This run uses the IHP SG13G2 PDK with a modified .lib file. The gates' delay, capacitance and power values were changed, so the results differ from those of the original IHP SG13G2. The other PDK files (.lef, .gds, wire RC) are unchanged.

## config.mk

```make
export PLATFORM = ihp-sg13g2
export DESIGN_NAME = rr_grant_encoder8
export DESIGN_NICKNAME = d
export VERILOG_FILES = /design/src/rtl/rr_grant_encoder8.sv
export SDC_FILE = /design/constraint.sdc
export NUM_CORES = 1
export LEC_CHECK = 0
export BUFFER_PORTS_ARGS = -buffer_cell sg13g2_buf_1
export CORE_AREA = 20 20 86 89
export DETAILED_ROUTE_END_ITERATION = 16
export DIE_AREA = 0 0 106 109
export LIB_FILES = /design/modified/sg13g2_stdcell_typ_1p20V_25C.lib
export PLACE_DENSITY = 0.74
export SLEW_MARGIN = 15
export SYNTH_ARGS = -nofsm -noshare
export SYNTH_HDL_FRONTEND = slang
export SYNTH_SLANG_ARGS = --single-unit
```

## constraint.sdc

```tcl
create_clock -name clk -period 1.84 [get_ports clk]
set_clock_uncertainty 0.15 [all_clocks]
set_input_delay 0.368 -clock clk [delete_from_list [all_inputs] [get_ports clk]]
set_output_delay 0.368 -clock clk [all_outputs]
set_load 0.02 [all_outputs]
```

## src/rtl/rr_grant_encoder8.sv

```systemverilog
// 8-requester round-robin arbiter with a registered 3-bit grant index and a
// mandatory one-cycle idle gap between grants. Define ARB_TIMEOUT_EN to enable
// the hold counter and forced release with a timeout pulse.
module rr_grant_encoder8 #(
  parameter  int MAX_HOLD = 16,
  localparam int CNT_W    = $clog2(MAX_HOLD + 1)
) (
  input  logic       clk,
  input  logic       rst,
  input  logic [7:0] req,
  input  logic       done,
  output logic [2:0] grant_idx,
  output logic       grant_valid,
  output logic       timeout,
  output logic       busy
);

  typedef enum logic {
    IDLE  = 1'b0,
    GRANT = 1'b1
  } state_t;

  state_t     state, state_nxt;
  logic [2:0] ptr, ptr_nxt;
  logic [2:0] idx_nxt;
  logic       valid_nxt, busy_nxt, timeout_nxt;
  logic [2:0] sel_idx, cand;
  logic       sel_found;
  logic       hold_expired;
  logic       release_now;

  // Search starts just past the last winner, so that winner ranks lowest.
  always_comb begin
    sel_found = 1'b0;
    sel_idx   = 3'd0;
    cand      = 3'd0;
    for (int k = 1; k <= 8; k++) begin
      cand = ptr + 3'(k);
      if (!sel_found && req[cand]) begin
        sel_found = 1'b1;
        sel_idx   = cand;
      end
    end
  end

`ifdef ARB_TIMEOUT_EN
  logic [CNT_W-1:0] cnt, cnt_nxt;

  assign hold_expired = (cnt == CNT_W'(MAX_HOLD - 1));

  always_comb begin
    cnt_nxt = cnt;
    if (state == IDLE) begin
      cnt_nxt = '0;
    end else if (!hold_expired) begin
      cnt_nxt = cnt + CNT_W'(1);
    end
  end

  always_ff @(posedge clk or negedge rst) begin
    if (!rst) begin
      cnt <= '0;
    end else begin
      cnt <= cnt_nxt;
    end
  end
`else
  logic unused_hold_cfg;

  assign hold_expired    = 1'b0;
  assign unused_hold_cfg = ^(MAX_HOLD + CNT_W);
`endif

  assign release_now = done || !req[grant_idx] || hold_expired;

  // NOTE: every output of this block gets a default first, so no path leaves a
  // value unassigned and no latch is inferred.
  always_comb begin
    state_nxt   = state;
    ptr_nxt     = ptr;
    idx_nxt     = grant_idx;
    valid_nxt   = grant_valid;
    busy_nxt    = busy;
    timeout_nxt = 1'b0;
    unique case (state)
      IDLE: begin
        if (sel_found) begin
          state_nxt = GRANT;
          idx_nxt   = sel_idx;
          valid_nxt = 1'b1;
          busy_nxt  = 1'b1;
        end
      end
      GRANT: begin
        if (release_now) begin
          state_nxt   = IDLE;
          ptr_nxt     = grant_idx;
          valid_nxt   = 1'b0;
          busy_nxt    = 1'b0;
          // done wins a same-cycle collision with the hold limit.
          timeout_nxt = hold_expired && !done;
        end
      end
      default: state_nxt = IDLE;
    endcase
  end

  // NOTE: state registers use non-blocking assignments so every flop samples
  // the pre-edge values regardless of statement order.
  always_ff @(posedge clk or negedge rst) begin
    if (!rst) begin
      state       <= IDLE;
      ptr         <= 3'd7;
      grant_idx   <= 3'd0;
      grant_valid <= 1'b0;
      busy        <= 1'b0;
      timeout     <= 1'b0;
    end else begin
      state       <= state_nxt;
      ptr         <= ptr_nxt;
      grant_idx   <= idx_nxt;
      grant_valid <= valid_nxt;
      busy        <= busy_nxt;
      timeout     <= timeout_nxt;
    end
  end

endmodule
```

## ihp-sg13g2_excerpts/config.mk

```make
# Excerpt of ihp-sg13g2/config.mk
# A value set with ?= is a default, which the design's own settings replace.
export DONT_USE_CELLS += \
sg13g2_lgcp_1 \
sg13g2_sighold \
sg13g2_slgcp_1 \
sg13g2_dfrbp_2
export CORE_MARGIN ?= 17.5
export PLACE_DENSITY ?= 0.65
export MIN_ROUTING_LAYER    ?= Metal2
export MAX_ROUTING_LAYER    ?= Metal5
```

## ihp-sg13g2_excerpts/tech.lef

```lef
# Excerpt of ihp-sg13g2/lef/sg13g2_tech.lef
LAYER Metal1
  TYPE ROUTING ;
  DIRECTION HORIZONTAL ;
  PITCH 0.42 ;
  WIDTH 0.16 ;
END Metal1
LAYER Metal2
  TYPE ROUTING ;
  DIRECTION VERTICAL ;
  PITCH 0.48 ;
  WIDTH 0.20 ;
END Metal2
LAYER Metal3
  TYPE ROUTING ;
  DIRECTION HORIZONTAL ;
  PITCH 0.42 ;
  WIDTH 0.20 ;
END Metal3
LAYER Metal4
  TYPE ROUTING ;
  DIRECTION VERTICAL ;
  PITCH 0.48 ;
  WIDTH 0.20 ;
END Metal4
LAYER Metal5
  TYPE ROUTING ;
  DIRECTION HORIZONTAL ;
  PITCH 0.42 ;
  WIDTH 0.20 ;
END Metal5
# Excerpt of ihp-sg13g2/lef/sg13g2_stdcell.lef
SITE CoreSite
  CLASS CORE ;
  SIZE 0.48 BY 3.78 ;
END CoreSite
```

## ihp-sg13g2_excerpts/setRC.tcl

```tcl
# Excerpt of ihp-sg13g2/setRC.tcl
# Resistance in kohm and capacitance in pF, per um of wire. Final timing uses extracted values instead.
set_layer_rc -layer Metal2 -resistance 2.53519E-03 -capacitance 1.69121E-04
set_layer_rc -layer Metal3 -resistance 1.54329E-03 -capacitance 1.82832E-04
set_layer_rc -layer Metal4 -resistance 6.31424E-04 -capacitance 1.66454E-04
set_layer_rc -layer Metal5 -resistance 6.84051E-04 -capacitance 8.57431E-05
set_wire_rc -signal -resistance 2.07259E-03 -capacitance 1.73072E-04
set_wire_rc -clock -resistance 2.48603E-03 -capacitance 1.44812E-04
```

## ihp-sg13g2_excerpts/modified/cells.lib

```liberty
/* modified .lib (not the original values) */
/* An excerpt, not the whole library; the values are the modified ones that the flow read. It holds,
   for a selection of cell families, the type with the most instances after synthesis of the first
   run. It also covers part of the worst setup path after synthesis of the first run. Some of that
   path's arcs have their delay table, with only the index points near the path's slews and loads.
   The other tables are samples, cut to their first index points. Other cells, attributes and tables
   are omitted. */
/* /design/modified/sg13g2_stdcell_typ_1p20V_25C.lib (modified) */
library (sg13g2_stdcell_typ_1p20V_25C) {
  delay_model : table_lookup;
  capacitive_load_unit (1,pf);
  leakage_power_unit : "1pW";
  time_unit : "1ns";
  voltage_unit : "1V";
  nom_voltage : 1.2;
  power_lut_template (POWER_7x7ds1) {
    variable_1 : input_transition_time;
    variable_2 : total_output_net_capacitance;
  }
  lu_table_template (TIMING_DELAY_7x7ds1) {
    variable_1 : input_net_transition;
    variable_2 : total_output_net_capacitance;
  }
  power_lut_template (passive_POWER_7x1ds1) {
    variable_1 : input_transition_time;
  }
  cell (sg13g2_a21oi_1) {
    area : 9.072;
    cell_leakage_power : 78.9891;
    pin (Y) {
      direction : "output";
      function : "!((A1*A2)+B1)";
      timing () {
        related_pin : "A1";
        timing_sense : negative_unate;
        timing_type : combinational;
        cell_rise (TIMING_DELAY_7x7ds1) {
          index_1 ("0.0186, 0.0966, 0.174");
          index_2 ("0.001, 0.0234, 0.039");
          values ( \
            "0.0426883, 0.16262, 0.24455", \
            "0.0661095, 0.192157, 0.274473", \
            "0.0789303, 0.216991, 0.300355" \
          );
        }
      }
    }
    pin (A1) {
      direction : "input";
      capacitance : 0.00313448;
    }
    pin (A2) {
      direction : "input";
      capacitance : 0.00317147;
    }
    pin (B1) {
      direction : "input";
      capacitance : 0.00299342;
    }
  }
  cell (sg13g2_and4_1) {
    area : 14.5152;
    cell_leakage_power : 107.855;
    pin (X) {
      direction : "output";
      function : "(A*B*C*D)";
      timing () {
        related_pin : "A";
        timing_sense : positive_unate;
        timing_type : combinational;
        cell_rise (TIMING_DELAY_7x7ds1) {
          index_1 ("0.0186, 0.0966");
          index_2 ("0.001, 0.0234");
          values ( \
            "0.108094, 0.186817", \
            "0.136667, 0.216042" \
          );
        }
      }
    }
    pin (A) {
      direction : "input";
      capacitance : 0.00229868;
    }
    pin (B) {
      direction : "input";
      capacitance : 0.00242092;
    }
    pin (C) {
      direction : "input";
      capacitance : 0.00241645;
    }
    pin (D) {
      direction : "input";
      capacitance : 0.00242418;
    }
  }
  cell (sg13g2_buf_1) {
    area : 7.2576;
    cell_leakage_power : 61.7775;
    pin (X) {
      direction : "output";
      function : "A";
    }
    pin (A) {
      direction : "input";
      capacitance : 0.00224076;
    }
  }
  cell (sg13g2_buf_8) {
    area : 23.5872;
    pin (X) {
      direction : "output";
      function : "A";
      timing () {
        related_pin : "A";
        timing_sense : positive_unate;
        timing_type : combinational;
        cell_rise (TIMING_DELAY_7x7ds1) {
          index_1 ("0.0186, 0.0966, 0.174");
          index_2 ("0.001, 0.1872, 0.312");
          values ( \
            "0.0469311, 0.108117, 0.144966", \
            "0.0786899, 0.140864, 0.177587", \
            "0.0993518, 0.163175, 0.199819" \
          );
        }
      }
    }
    pin (A) {
      direction : "input";
      capacitance : 0.00848012;
    }
  }
  cell (sg13g2_dfrbpq_1) {
    area : 48.9888;
    cell_leakage_power : 454.359;
    pin (Q) {
      direction : "output";
      function : "IQ";
      timing () {
        related_pin : "CLK";
        timing_sense : non_unate;
        timing_type : rising_edge;
        cell_rise (TIMING_DELAY_7x7ds1) {
          index_1 ("0.0186, 0.0966, 0.174");
          index_2 ("0.001, 0.0234");
          values ( \
            "0.161001, 0.228203", \
            "0.199699, 0.267493", \
            "0.226139, 0.293807" \
          );
        }
      }
    }
    pin (CLK) {
      direction : "input";
      capacitance : 0.00235423;
      internal_power () {
        rise_power (passive_POWER_7x1ds1) {
          index_1 ("0.0186, 0.0966, 0.174");
          values ( \
            "0.0148027, 0.0142851, 0.0143204" \
          );
        }
      }
    }
    pin (D) {
      direction : "input";
      capacitance : 0.00120668;
    }
    pin (RESET_B) {
      direction : "input";
      capacitance : 0.00432366;
    }
    ff (IQ,IQN) {
      clear : "RESET_B'";
      clocked_on : "CLK";
      next_state : "D";
    }
  }
  cell (sg13g2_inv_1) {
    area : 5.4432;
    cell_leakage_power : 55.4428;
    pin (Y) {
      direction : "output";
      function : "!(A)";
      timing () {
        related_pin : "A";
        timing_sense : negative_unate;
        timing_type : combinational;
        cell_rise (TIMING_DELAY_7x7ds1) {
          index_1 ("0.0186, 0.0966");
          index_2 ("0.001, 0.0234");
          values ( \
            "0.0166574, 0.0687665", \
            "0.0322651, 0.103177" \
          );
        }
      }
    }
    pin (A) {
      direction : "input";
      capacitance : 0.0030395;
    }
  }
  cell (sg13g2_mux2_1) {
    area : 18.144;
    cell_leakage_power : 125.633;
    pin (X) {
      direction : "output";
      function : "(!S*A0)+(S*A1)";
      internal_power () {
        related_pin : "S";
        rise_power (POWER_7x7ds1) {
          index_1 ("0.0186, 0.0966, 0.174");
          index_2 ("0.001, 0.0234, 0.039");
          values ( \
            "0.0107106, 0.0111597, 0.0111921", \
            "0.0106028, 0.0110291, 0.0110981", \
            "0.010566, 0.0109088, 0.0109815" \
          );
        }
      }
    }
    pin (A0) {
      direction : "input";
      capacitance : 0.00305861;
    }
    pin (A1) {
      direction : "input";
      capacitance : 0.00317307;
    }
    pin (S) {
      direction : "input";
      capacitance : 0.00555534;
    }
  }
  cell (sg13g2_mux2_2) {
    area : 19.9584;
    pin (X) {
      direction : "output";
      function : "(!S*A0)+(S*A1)";
      timing () {
        related_pin : "A1";
        timing_sense : positive_unate;
        timing_type : combinational;
        cell_fall (TIMING_DELAY_7x7ds1) {
          index_1 ("0.0186, 0.0966, 0.174");
          index_2 ("0.001, 0.0468");
          values ( \
            "0.127636, 0.224115", \
            "0.163827, 0.260687", \
            "0.194039, 0.293109" \
          );
        }
      }
    }
    pin (A0) {
      direction : "input";
      capacitance : 0.00304929;
    }
    pin (A1) {
      direction : "input";
      capacitance : 0.0031628;
    }
    pin (S) {
      direction : "input";
      capacitance : 0.0055464;
    }
  }
  cell (sg13g2_nand2_1) {
    area : 7.2576;
    cell_leakage_power : 47.1224;
    pin (Y) {
      direction : "output";
      function : "!(A*B)";
      timing () {
        related_pin : "A";
        timing_sense : negative_unate;
        timing_type : combinational;
        cell_rise (TIMING_DELAY_7x7ds1) {
          index_1 ("0.0186, 0.0966, 0.174");
          index_2 ("0.001, 0.0234");
          values ( \
            "0.0222636, 0.0851231", \
            "0.0428315, 0.126923", \
            "0.0530957, 0.160042" \
          );
        }
      }
    }
    pin (A) {
      direction : "input";
      capacitance : 0.00337654;
    }
    pin (B) {
      direction : "input";
      capacitance : 0.0034844;
    }
  }
  cell (sg13g2_nor2_1) {
    area : 7.2576;
    cell_leakage_power : 38.1448;
    pin (Y) {
      direction : "output";
      function : "!(A+B)";
    }
    pin (A) {
      direction : "input";
      capacitance : 0.00334475;
    }
    pin (B) {
      direction : "input";
      capacitance : 0.00321097;
    }
  }
  cell (sg13g2_nor3_2) {
    area : 16.3296;
    pin (Y) {
      direction : "output";
      function : "!(A+B+C)";
      timing () {
        related_pin : "B";
        timing_sense : negative_unate;
        timing_type : combinational;
        cell_rise (TIMING_DELAY_7x7ds1) {
          index_1 ("0.0186, 0.0966");
          index_2 ("0.001, 0.0468");
          values ( \
            "0.0536989, 0.223598", \
            "0.0740722, 0.247745" \
          );
        }
      }
    }
    pin (A) {
      direction : "input";
      capacitance : 0.00633566;
    }
    pin (B) {
      direction : "input";
      capacitance : 0.00632698;
    }
    pin (C) {
      direction : "input";
      capacitance : 0.00612904;
    }
  }
  cell (sg13g2_o21ai_1) {
    area : 9.072;
    cell_leakage_power : 69.652;
    pin (Y) {
      direction : "output";
      function : "!((A1+A2)*B1)";
      timing () {
        related_pin : "A1";
        timing_sense : negative_unate;
        timing_type : combinational;
        cell_rise (TIMING_DELAY_7x7ds1) {
          index_1 ("0.0186, 0.0966");
          index_2 ("0.001, 0.0234");
          values ( \
            "0.0447838, 0.14983", \
            "0.0638834, 0.171541" \
          );
        }
      }
      internal_power () {
        related_pin : "B1";
        rise_power (POWER_7x7ds1) {
          index_1 ("0.0186, 0.0966");
          index_2 ("0.001, 0.0234, 0.039");
          values ( \
            "0.00179519, 0.00233957, 0.00233149", \
            "0.00163261, 0.00208938, 0.00213069" \
          );
        }
      }
    }
    pin (A1) {
      direction : "input";
      capacitance : 0.00289953;
    }
    pin (A2) {
      direction : "input";
      capacitance : 0.00287292;
    }
    pin (B1) {
      direction : "input";
      capacitance : 0.00276028;
    }
  }
  cell (sg13g2_or2_1) {
    area : 9.072;
    cell_leakage_power : 52.8517;
    pin (X) {
      direction : "output";
      function : "(A+B)";
    }
    pin (A) {
      direction : "input";
      capacitance : 0.00291312;
    }
    pin (B) {
      direction : "input";
      capacitance : 0.0027106;
    }
  }
  cell (sg13g2_or2_2) {
    area : 10.8864;
    pin (X) {
      direction : "output";
      function : "(A+B)";
      timing () {
        related_pin : "B";
        timing_sense : positive_unate;
        timing_type : combinational;
        cell_rise (TIMING_DELAY_7x7ds1) {
          index_1 ("0.0186, 0.0966, 0.174");
          index_2 ("0.001, 0.0468");
          values ( \
            "0.0432433, 0.092322", \
            "0.0705829, 0.12035", \
            "0.0886436, 0.139871" \
          );
        }
      }
    }
    pin (A) {
      direction : "input";
      capacitance : 0.00289819;
    }
    pin (B) {
      direction : "input";
      capacitance : 0.00269468;
    }
  }
  cell (sg13g2_tielo) {
    area : 7.2576;
    cell_leakage_power : 23.7177;
    pin (L_LO) {
      direction : "output";
      function : "0";
    }
  }
  cell (sg13g2_xnor2_1) {
    area : 14.5152;
    cell_leakage_power : 79.8545;
    pin (Y) {
      direction : "output";
      function : "!(A^B)";
      timing () {
        related_pin : "A";
        timing_sense : non_unate;
        timing_type : combinational;
        cell_rise (TIMING_DELAY_7x7ds1) {
          index_1 ("0.0186, 0.0966, 0.174");
          index_2 ("0.001, 0.0234, 0.039");
          values ( \
            "0.0446048, 0.15286, 0.226605", \
            "0.067189, 0.179238, 0.253281", \
            "0.0812187, 0.202021, 0.276703" \
          );
        }
      }
    }
    pin (A) {
      direction : "input";
      capacitance : 0.00545314;
    }
    pin (B) {
      direction : "input";
      capacitance : 0.00493566;
    }
  }
}
```

(results with the modified .lib)
=== Word-level counts from Yosys, hierarchy flattened ===
Index checks and enable logic that the tools add are counted.

* Word-level logic and storage cells: 82
* Input bits: 11
* Register bits after elaboration: 8

* Reductions and logical operators: 19
* Bitwise logic cells: 1
* Muxes and demuxes: 40
* Eq/ne operators: 2
* $add $sub $neg: 7
* Order comparisons: 9

{| class="wikitable"
|+ Operator list
! cell !! number
|-
| 3-bit by 4-bit < comparator with 1-bit output, second input constant || 9
|-
| 1-bit binary-select mux with 3-bit select || 9
|-
| 3-bit 2-to-1 mux || 8
|-
| 1-bit 2-to-1 mux || 21
|-
| 3-bit adder, second input constant || 4
|-
| 1-bit zero test || 8
|-
| 1-bit logical AND || 7
|-
| 3-bit by 2-bit adder with 3-bit output, second input constant || 2
|-
| 2-bit AND reduction || 3
|-
| 1-bit case mux with 2 select lines || 2
|-
| 3-bit by 1-bit adder with 3-bit output, second input constant || 1
|-
| 2-bit by 1-bit != test with 1-bit output, second input constant || 1
|-
| 2-bit != test, second input constant || 1
|-
| 1-bit logical OR || 1
|-
| 1-bit NOT || 1
|}

=== Depth between registers and ports, before layout ===
Gate-level depths: netlist of the first run.

* Depth in word-level cells: 27
* Depth in mapped cells: 11

=== Worst setup path before layout of the first run ===
No wires, ideal clock.

* Path kind: input port to flip-flop
* Start point: input req[3]
* End point: register grant_idx[0]
* Stages on the path: 9
* Path slack: 130 ps
* Path buffers: 2
* Required time: 1,562 ps
* Arrival: 1,433 ps
* Library setup time: 128 ps
* Cell sequence: buf_4 mux2_1 mux2_1 mux2_2 nor3_2 and4_1 or2_2 buf_8 mux2_1

* Cells in the longest elaborated chain, start to end: 25
* Elaborated cells between the ends (all ways): 47
* Classes of those cells: mux (32); reduce/logical (15)

{| class="wikitable"
|+ RTL lines
! element !! RTL line !! RTL
|-
| start: declaration || 10 || <nowiki>input logic [7:0] req,</nowiki>
|-
| 1-bit binary-select mux with 3-bit select || 39 || <nowiki>if (!sel_found && req[cand]) begin</nowiki>
|-
| 1-bit 2-to-1 mux (implied by the code) || 39 ||
|-
| 1-bit 2-to-1 mux || 39 ||
|-
| 1-bit zero test || 39 ||
|-
| 1-bit logical AND || 39 ||
|-
| 1-bit 2-to-1 mux || 39 ||
|-
| 1-bit zero test || 39 ||
|-
| 1-bit logical AND || 39 ||
|-
| (+9 left out) || - ||
|-
| 1-bit 2-to-1 mux || 39 ||
|-
| 1-bit zero test || 39 ||
|-
| 1-bit logical AND || 39 ||
|-
| 1-bit 2-to-1 mux || 39 ||
|-
| 1-bit zero test || 39 ||
|-
| 1-bit logical AND || 39 ||
|-
| 1-bit 2-to-1 mux || 39 ||
|-
| 2-bit AND reduction (no source line) || - ||
|-
| end signal: assignment || 121 || <nowiki>grant_idx <= idx_nxt;</nowiki>
|-
| end: declaration || 12 || <nowiki>output logic [2:0] grant_idx,</nowiki>
|}

Parallel ways exist; a longest one is shown, timed or not. The select of a mux whose other input is x is not followed.
A chain may end at the register's enable or synchronous reset.

=== Worst setup path after layout of the first run ===
* Start point: register ptr[1]
* End point: register grant_idx[0]

* Cells in the longest elaborated chain, start to end: 26
* Elaborated cells between the ends (all ways): 54
* Classes of those cells: add/sub (7); mux (32); reduce/logical (15)

{| class="wikitable"
|+ RTL lines
! element !! RTL line !! RTL
|-
| start: declaration || 24 || <nowiki>logic [2:0] ptr, ptr_nxt;</nowiki>
|-
| start signal: assignment || 120 || <nowiki>ptr <= ptr_nxt;</nowiki>
|-
| 3-bit by 1-bit adder with 3-bit output || 38 || <nowiki>cand = ptr + 3'(k);</nowiki>
|-
| 1-bit binary-select mux with 3-bit select || 39 ||
|-
| 1-bit 2-to-1 mux (implied by the code) || 39 ||
|-
| 1-bit 2-to-1 mux || 39 ||
|-
| 1-bit zero test || 39 ||
|-
| 1-bit logical AND || 39 ||
|-
| 1-bit 2-to-1 mux || 39 ||
|-
| 1-bit zero test || 39 ||
|-
| (+10 left out) || - ||
|-
| 1-bit 2-to-1 mux || 39 ||
|-
| 1-bit zero test || 39 ||
|-
| 1-bit logical AND || 39 ||
|-
| 1-bit 2-to-1 mux || 39 ||
|-
| 1-bit zero test || 39 ||
|-
| 1-bit logical AND || 39 ||
|-
| 1-bit 2-to-1 mux || 39 ||
|-
| 2-bit AND reduction (no source line) || - ||
|}

Parallel ways exist; a longest one is shown, timed or not. The select of a mux whose other input is x is not followed.

=== Use of the excerpt's cells after synthesis of the first run ===
{| class="wikitable"
|+ Instances and area
! cell !! number !! total area (µm²)
|-
| o21ai_1 || 18 || 163.3
|-
| a21oi_1 || 16 || 145.2
|-
| nor2_1 || 16 || 116.1
|-
| mux2_1 || 15 || 272.2
|-
| inv_1 || 10 || 54.4
|-
| dfrbpq_1 || 8 || 391.9
|-
| nand2_1 || 8 || 58.1
|-
| buf_1 || 7 || 50.8
|-
| mux2_2 || 3 || 59.9
|-
| or2_1 || 3 || 27.2
|-
| buf_8 || 1 || 23.6
|-
| nor3_2 || 1 || 16.3
|-
| and4_1 || 1 || 14.5
|-
| xnor2_1 || 1 || 14.5
|-
| or2_2 || 1 || 10.9
|-
| tielo || 1 || 7.3
|-
| other types (16) || 45 || 827.3
|-
| total || 155 || 2,253.4
|}

=== Worst setup path after synthesis of the first run, arc by arc ===
No wires, ideal clock.

* Path kind: input port to flip-flop
* Input arrival: 0.3680 ns

{| class="wikitable"
|+ Arcs
! cell !! timing arc !! transitions !! input slew (ns) !! fanout !! output load (pF) !! cell delay (ns)
|-
| buf_4 || A -> X || fall -> fall || 0.0000 || 9 || 0.0271 || 0.0601
|-
| mux2_1 || A0 -> X || fall -> fall || 0.0293 || 3 || 0.0088 || 0.1391
|-
| mux2_1 || A0 -> X || fall -> fall || 0.0563 || 7 || 0.0207 || 0.1946
|-
| mux2_2 || A1 -> X || fall -> fall || 0.0930 || 4 || 0.0161 || 0.1941
|-
| nor3_2 || B -> Y || fall -> rise || 0.0620 || 1 || 0.0023 || 0.0698
|-
| and4_1 || A -> X || rise -> rise || 0.0500 || 2 || 0.0060 || 0.1372
|-
| or2_2 || B -> X || rise -> rise || 0.0479 || 1 || 0.0086 || 0.0617
|-
| buf_8 || A -> X || rise -> rise || 0.0225 || 6 || 0.0218 || 0.0553
|-
| mux2_1 || S -> X || rise -> fall || 0.0206 || 1 || 0.0012 || 0.1527
|}

* Arrival: 1.4327 ns
* Required time: 1.5625 ns
* Path slack: 0.1298 ns

(results with the modified .lib)
==> impl_metrics.ini, run 1 <==
[sta]
final-setup-viol-count = 0
setup_tns_ps = 0
grt_setup_unrepaired = false
fin_crit_sh_pct = 93.8
drv_fanout = 0
period_needed_ps = 1730
fmax_ghz = 0.580
setup_slack_ps = 115
drv_slew = 0
worstMarginPinSlew_ps = 264
hold_viol = 0
relSlewSlack_pct = 89.5
whs_ps = 147

[placed_design]
place_ws_ps = 40.0
gp_congestion = 0.502
port-buffer-count = 15
dp.cells = 178
hpwl_mm = 4.04

[layout]
multi_input_area_sq_mm = 0.00159
layout.nets = 194
layoutNonFillerInstCount = 181
layout_commonest_cell = buf_1
layout-drive-gt1-share_pct = 8.29
layout.area.seq_sq_um = 394
layout_common_cells = buf_1 (34), o21ai_1 (18), nor2_1 (16), a21oi_1 (16), mux2_1 (15)
diodes = 0
fillers = 251
syn2layout_area_growth_pct = 5.80
fin_util_pct = 56.4

[power_and_ir_drop]
leakagePower_nw = 56.9
switching_share_pct = 39.0
p_int_mw = 1.40
power_frac_clock_pct = 3.2
switchingPower_mw = 0.896
power_frac_comb_pct = 71.9
p_per_area_mw_per_mm2 = 964
vdd_drop_max_mv = 5.96
p_seq_share_pct = 24.9

[min_path]
hold_class = flop to flop

[setup_path]
worstPathArrival_ps = 1580
path_max_fanout = 8
start_kind = flop
crit_type = flop to flop
cpPeakStageDelay_ps = 260
crit_chain = buf_8, mux2_1, mux2_2, mux2_2, nor3_2, and4_1, or2_2, mux2_1
critical_path_required_ps = 1700
endpoint_kind = flop
crit_path_top_delay_cell = dfrbpq_2

[yosys]
ys_seq_area_share_pct = 17.4
synth_area_leaders = mux4_1 (19%), dfrbpq_1 (17%), mux2_1 (12%)
syn_nets = 166
syn-cell-area_sq_mm = 0.00225
ys_warn_count = 1
synth_area_leader_cell = mux4_1
synth_cell_types = 32
syn_area_per_cell_sq_um = 14.5
yosysTopAreaCellShare_pct = 18.6
syn_inst = 155
ys_seq_elements = 8

[global_routing]
grt_use_metal3_pct = 8.03
grt_first_pass_wirelength_mm = 7.87
antenna_found_initial = 0
grt_busiest_layer = Metal2
overflow = 0
grt_pass1_vias = 1211
use_metal2_pct = 16.5
grt_usage_pct = 5.90
grt_max_degree = 9
use_metal4_pct = 0

[floorplanning]
dieArea_sq_mm = 0.0116
fp.dieH_um = 109
nWellTaps = 0
rows = 17
coreArea_sq_mm = 0.00423
top_level_ports = 17
fp.dieW_um = 106
initial_utilization_pct = 53.3

[route]
dr.pass1.iters = 4
drtIter0Drc = 141
wl_per_cell_um = 26.6
drc_errors = 0
drt-total-wl_mm = 4.82
num_vias = 1243
routed_via_density = 6.87
detail-route-antenna-nets = 0

[flow_run]
maxCapViolCount = 0

[clock_network]
clk_latency_ps = 120
cts-buffers-inserted = 3
cts_setup_buffers = 0
tritoncts = done
path_clk_slew_ps = 40
cts-root-buf = buf_2
numClockSinks = 8
cts_htree_levels = 1
clockBufferDepth = 2

[outcome]
outcome = finished, final reports clean
-- power groups by stage --
stage                     Sequential, mW  Clock, mW  Combinational (mW)
after floorplan                    0.556          0                1.38
after global placement             0.567          0                1.58
after detailed placement           0.572          0                1.63
after CTS                          0.570     0.0753                1.64
after global routing               0.580     0.0815                1.78
final                              0.571     0.0735                1.65
-- worst paths after layout --
kind	slack, ps	cells after the start	to	startpoint
setup / recovery	110	8	grant_idx[0]	ptr[1]
hold / removal	150	2	busy	busy
setup reg to reg	110	8	grant_idx[0]	ptr[1]
hold reg to reg	150	2	busy	busy
max in group asynchronous	1130	1	grant_idx[2]	rst
min in group asynchronous	380	1	grant_idx[1]	rst
-- final cells by class --
type / count / area share, %
flip-flops and latches: 8 / 16.5
clock buffers: 3 / 1.14
inverters: 10 / 2.28
multi-input cells: 120 / 66.9
repair buffers: 39 / 12.9
tie cells: 1 / 0.304
-- flip-flops by register name (all words and copies together) (netlist names) --
signal,count
ptr,3
state,1
grant_idx,3
busy,1
-- through the flow --
stage,total power [mW],area [sq um]
5_1_grt,2.44,2380
4_1_cts,2.28,2380
3_5_place_dp,2.20,2360
3_3_place_gp,2.15,2360
2_1_floorplan,1.94,2250
6_report,2.30,2380
-- metal layers --
metal | share of wire, % | wire length (um)
Metal2 | 57 | 2770
Metal3 | 39 | 1860
Metal4 | 4.0 | 192
Metal5 | 0 | 0
-- timing repair --
item | in CTS | in global routing
gates resized for setup | 0 | 1
hold buffers | 0 | 0
endpoints found under the setup margin | 0 | 3
-- critical path: cells and delay by family (launching register included) --
family	cells	cell delay, ps
simple gates	3	320
flops	1	260
mux	4	770
buf+inv	1	110
-- logic make-up (layout without fill, tap and decap cells) --
group,Yosys count,in the layout,share of synthesized area [%]
muxes,29,29,33.3
DFF,8,8,17.4
other,1,1,0.322
buffers and inverters,26,52,11.5
xor gates and xnor gates,2,2,1.29
AOI/OAI and AO/OA,42,42,18.2
and+or+nand+nor,47,47,18.0
-- synthesized netlist by cell type --
master / count
and4_1: 1
and2_1: 1
nor2b_1: 2
tielo: 1
mux2_2: 3
xnor2_1: 1
nor2_2: 1
or2_2: 1
buf_4: 4
inv_1: 10
xor2_1: 1
mux2_1: 15
or3_1: 1
dfrbpq_1: 8
nor3_2: 1
buf_16: 1
a221oi_1: 3
nand3_1: 7
o21ai_1: 18
nor3_1: 2
nand2b_1: 2
buf_1: 7
a21o_1: 2
a21oi_1: 16
or2_1: 3
buf_2: 3
mux4_1: 11
buf_8: 1
nor2_1: 16
nand2_1: 8
a22oi_1: 3
nor4_1: 1
(Power assumes the default switching activity.)
==> run 2: changes to the inputs <==
CORE_AREA = 18 18 84 87   (was 20 20 86 89)
DIE_AREA = 0 0 102 105   (was 0 0 106 109)
(results with the modified .lib)
==> run 2 against run 1 <==
  * Register-to-register slack better by 30 ps
  * Global-route usage increased by 0.47 points
  * Final cell count down 1.1%
  * Sequential share of layout area rose by 0.23 points
==> impl_metrics.ini, run 2 (synthesis gave the netlist of run 1 again) <==
[placed_design]
dp.cells = 176
gp_congestion = 0.479
port-buffer-count = 15
hpwl_mm = 3.80
postPlaceCellArea_sq_mm = 0.00232

[layout]
fillers = 278
syn2layout_area_growth_pct = 4.35
diodes = 0
layout.nets = 192
reg.largest.list = grant_idx x3, ptr x3
layoutNonFillerInstCount = 179
layout_common_cells = buf_1 (34), o21ai_1 (18), nor2_1 (16), a21oi_1 (16), mux2_1 (15)
fin_util_pct = 52.6
layout_commonest_cell = buf_1
layout-drive-gt1-share_pct = 7.26
postLayoutCellArea_sq_mm = 0.00235

[global_routing]
grt_max_degree = 9
grt_first_pass_wirelength_mm = 7.87
grt_pass1_vias = 1259
antenna_found_initial = 0
grt_usage_pct = 6.37
overflow = 0

[power_and_ir_drop]
vdd_drop_max_mv = 4.09
p_seq_share_pct = 25.2
p_int_mw = 1.38
p_per_area_mw_per_mm2 = 965
leakagePower_nw = 63.7
power_frac_clock_pct = 3.3
power_frac_comb_pct = 71.5
switching_share_pct = 39.0
switchingPower_mw = 0.885

[clock_network]
cts_htree_levels = 1
numClockSinks = 8
cts-buffers-inserted = 3
path_clk_slew_ps = 40
postCtsHoldBufs = 0
tritoncts = done
cts-root-buf = buf_2
clockBufferDepth = 2
clk_latency_ps = 120

[sta]
hold_viol = 0
worstMarginPinSlew_ps = 253
drv_slew = 0
grt_setup_unrepaired = false
fin_crit_sh_pct = 92.1
fmax_ghz = 0.590
final-setup-viol-count = 0
drv_fanout = 0
setup_tns_ps = 0
relSlewSlack_pct = 89.9
period_needed_ps = 1690

[route]
routed_via_density = 6.98
drt-total-wl_mm = 4.66
drc_errors = 0
wl_metal4_um = 120
detail-route-antenna-nets = 0
wl_per_cell_um = 26.0
dr.pass1.iters = 4
drtIter0Drc = 81
wl_metal3_mm = 1.85
metal2Wirelength_mm = 2.69
num_vias = 1250

[setup_path]
crit_chain = buf_1, mux4_1, mux2_1, nor2_1, a21oi_1, o21ai_1, mux2_1, mux2_1
crit_buf_inv = 1
crit_cells = 8
startpoint = ptr[1]
reg2reg_depth = 8
endpoint_kind = flop
critical_path_required_ps = 1690
worstPathArrival_ps = 1550
crit_path_top_delay_cell = mux4_1
path_delay_family = multiplexers
rr_startpoint = ptr[1]
cpMostUsedCell = mux2_1
crit_type = flop to flop
start_kind = flop
cpPeakStageDelay_ps = 280
path_max_fanout = 8

[floorplanning]
fp.dieH_um = 105
initial_utilization_pct = 50.4
coreArea_sq_mm = 0.00447
nWellTaps = 0
rows = 18
dieArea_sq_mm = 0.0107
fp.dieW_um = 102
top_level_ports = 17

[min_path]
hold_class = flop to flop
min_from = grant_idx[1]
hold_depth = 1

[outcome]
outcome = finished, final reports clean

[flow_run]
maxCapViolCount = 0
==> run 2: cell count changes in the layout (fill, tap and decap cells not counted) <==
cell / before / now
buf_8: 1 / 0
buf_2: 7 / 6
==> run 2: path summary, 6_finish.rpt <==
check,slack (ps),end
max in group asynchronous,1130,ptr[0]
min reg2reg,160,ptr[1]
min,160,ptr[1]
min in group asynchronous,380,ptr[1]
max,150,grant_idx[0]
max reg2reg,150,grant_idx[0]
==> run 2: stage by stage <==
step	hold WS (ps)	power (mW)	worst slack (ps)
after floorplan	126	1.94	130
after global placement	133	2.13	101
after detailed placement	137	2.17	72.3
after CTS	156	2.25	77.5
after global routing	178	2.42	39.9
final	156	2.27	145
==> run 2: what timing repair did <==
action / in CTS / in global routing
gates resized for setup: 0 / 1
hold endpoints to repair: 0 / 0
endpoints found under the setup margin: 0 / 1
setup buffers: 0 / 0
==> run 2: final cells by class <==
| cell class | instances | area (sq um) | area share [%] |
|---|---|---|---|
| Clock buffer | 3 | 27.2 | 1.16 |
| Inverter | 10 | 54.4 | 2.31 |
| Sequential cell | 8 | 394 | 16.7 |
| Tie cell | 1 | 7.26 | 0.309 |
| Timing Repair Buffer | 37 | 274 | 11.7 |
| Multi-Input combinational cell | 120 | 1590 | 67.8 |
==> run 2: per-layer routing <==
metal	global-route usage, %	part of all wire, %	vias up
Metal5	0	0	-
Metal4	0	2.6	0
Metal3	8.32	40	33
Metal1	-	-	626
Metal2	18.8	58	591
==> run 2: worst register-to-register path, stage by stage (launching register included) <==
cell and delay, ps:
dfrbpq_2 260, buf_1 160, mux4_1 280, mux2_1 220, nor2_1 90, a21oi_1 100
o21ai_1 80, mux2_1 120, mux2_1 100
==> run 2: power by group through the flow <==
| stage | Sequential [mW] | Combinational (mW) | Clock (mW) |
|---|---|---|---|
| 6_report | 0.571 | 1.62 | 0.0743 |
| 5_1_grt | 0.582 | 1.76 | 0.0806 |
| 4_1_cts | 0.567 | 1.60 | 0.0741 |
| 3_5_place_dp | 0.570 | 1.60 | 0 |
| 3_3_place_gp | 0.571 | 1.56 | 0 |
| 2_1_floorplan | 0.556 | 1.38 | 0 |
==> run 3: changes to the inputs <==
CORE_AREA = 18 18 90 93   (was 18 18 84 87)
DIE_AREA = 0 0 108 111   (was 0 0 102 105)
PLACE_DENSITY = 0.64   (was 0.74)
(results with the modified .lib)
==> run 3 against run 2 <==
  * Setup slack improved by 10 ps
  * Combinational power barely moved
  * Worst hold slack got worse by 5.2 ps
  * Clock power rose by 41%
  * Final cell count rose by 1.7%
  * Maximum frequency rose by 0.62%
  * Non-clock buffer count rose by 3
  * Routed wire length fell by 0.82%
  * Via count fell by 1.5%
  * Sequential cell count did not move
  * Count of clock-buffer cells in the layout did not move
  * Critical path type unchanged
  * Critical endpoint unchanged
  * Largest cell class unchanged
  * Highest routed layer unchanged
==> impl_metrics.ini, run 3 (synthesis gave the netlist of run 1 again) <==
[global_routing]
grt_first_pass_wirelength_mm = 7.66
grt_max_degree = 9
antenna_found_initial = 0
use_metal4_pct = 0.123
grt_busiest_layer = Metal2
grt_usage_pct = 5.47
grt_use_metal3_pct = 7.33
grt_pass1_vias = 1213
use_metal2_pct = 15.7
overflow = 0

[sta]
whs_ps = 151
final-setup-viol-count = 0
worstMarginPinSlew_ps = 273
setup_slack_ps = 156
setup_tns_ps = 0
period_needed_ps = 1680
fin_crit_sh_pct = 91.5
grt_setup_unrepaired = false
drv_fanout = 0
fmax_ghz = 0.594
hold_viol = 0
relSlewSlack_pct = 89.1
drv_slew = 0

[layout]
layoutNonFillerInstCount = 182
reg.largest.list = grant_idx x3, ptr x3
layout_common_cells = buf_1 (32), o21ai_1 (18), nor2_1 (16), a21oi_1 (16), mux2_1 (14)
postLayoutCellArea_sq_mm = 0.00240
syn2layout_area_growth_pct = 6.52
layout_commonest_cell = buf_1
layout.nets = 195
layout-drive-gt1-share_pct = 10.4
diodes = 0
fillers = 342
fin_util_pct = 46.7

[floorplanning]
fp.dieH_um = 111
initial_utilization_pct = 43.9
coreArea_sq_mm = 0.00514
top_level_ports = 17
fp.dieW_um = 108
rows = 19
dieArea_sq_mm = 0.0120
nWellTaps = 0

[outcome]
outcome = finished, final reports clean

[power_and_ir_drop]
leakagePower_nw = 78.0
p_per_area_mw_per_mm2 = 963
vdd_drop_max_mv = 5.35
power_mw = 2.31

[clock_network]
cts-root-buf = buf_4
cts-buffers-inserted = 3
clockBufferDepth = 2
postCtsHoldBufs = 0
tritoncts = done
clk_latency_ps = 130
path_clk_slew_ps = 30
cts_htree_levels = 1
numClockSinks = 8

[setup_path]
crit_type = flop to flop
path_max_fanout = 7
worstPathArrival_ps = 1540
endpoint_kind = flop
start_kind = flop
critical_path_required_ps = 1700

[placed_design]
hpwl_mm = 3.78
gp_congestion = 0.524
postPlaceCellArea_sq_mm = 0.00234
place_ws_ps = 56.7
port-buffer-count = 15
dp.cells = 177

[min_path]
hold_class = flop to flop

[route]
wl_per_cell_um = 25.4
drt-total-wl_mm = 4.62
drtIter0Drc = 107
detail-route-antenna-nets = 0
num_vias = 1231
routed_via_density = 6.76
drc_errors = 0
dr.pass1.iters = 4

[flow_run]
maxCapViolCount = 0
-- run 3: cell types whose count changed in the layout (fill, tap and decap cells not counted), sizes merged --
cell and change:
buf +3
-- run 3: path summary, 6_finish.rpt --
check	from	endpoint	slack [ps]	depth (start not counted)
worst max-delay path	ptr[1]	grant_idx[0]	160	10
worst min-delay path	grant_idx[1]	ptr[1]	150	1
worst max register to register	ptr[1]	grant_idx[0]	160	10
worst min register to register	grant_idx[1]	ptr[1]	150	1
max in group asynchronous	rst	grant_idx[2]	1150	1
min in group asynchronous	rst	ptr[1]	370	1
-- run 3: routing by layer --
layer,vias to the layer above,routed length (um)
Metal3,47,1820
Metal4,0,226
Metal2,555,2580
Metal5,-,0
Metal1,629,-
-- run 3: final cells by class --
class / instances / area (sq um) / share of cell area, %
inverters: 10 / 54.4 / 2.27
clock buffers: 3 / 43.5 / 1.81
flip-flops and latches: 8 / 394 / 16.4
repair buffers: 40 / 305 / 12.7
multi-input cells: 120 / 1600 / 66.5
tie cells: 1 / 7.26 / 0.302
-- run 3: worst max-delay path: stages, from the launching register on --
cell and delay, ps:
dfrbpq_2 210, buf_2 100, buf_2 110, nor2_1 90
xnor2_1 90, buf_2 100, mux2_2 220, nor3_2 80
and4_1 160, or2_2 90, mux2_1 170
-- run 3: power breakdown --
| part | internal, mW | switching [mW] |
|---|---|---|
| combinational | 0.874 | 0.771 |
| clock | 0.0725 | 0.0320 |
| sequential | 0.489 | 0.0726 |
-- run 3: timing repair --
| action | CTS | global route |
|---|---|---|
| gates resized for setup | 0 | 2 |
| endpoints found under the setup margin | 0 | 1 |
| setup buffers | 0 | 2 |
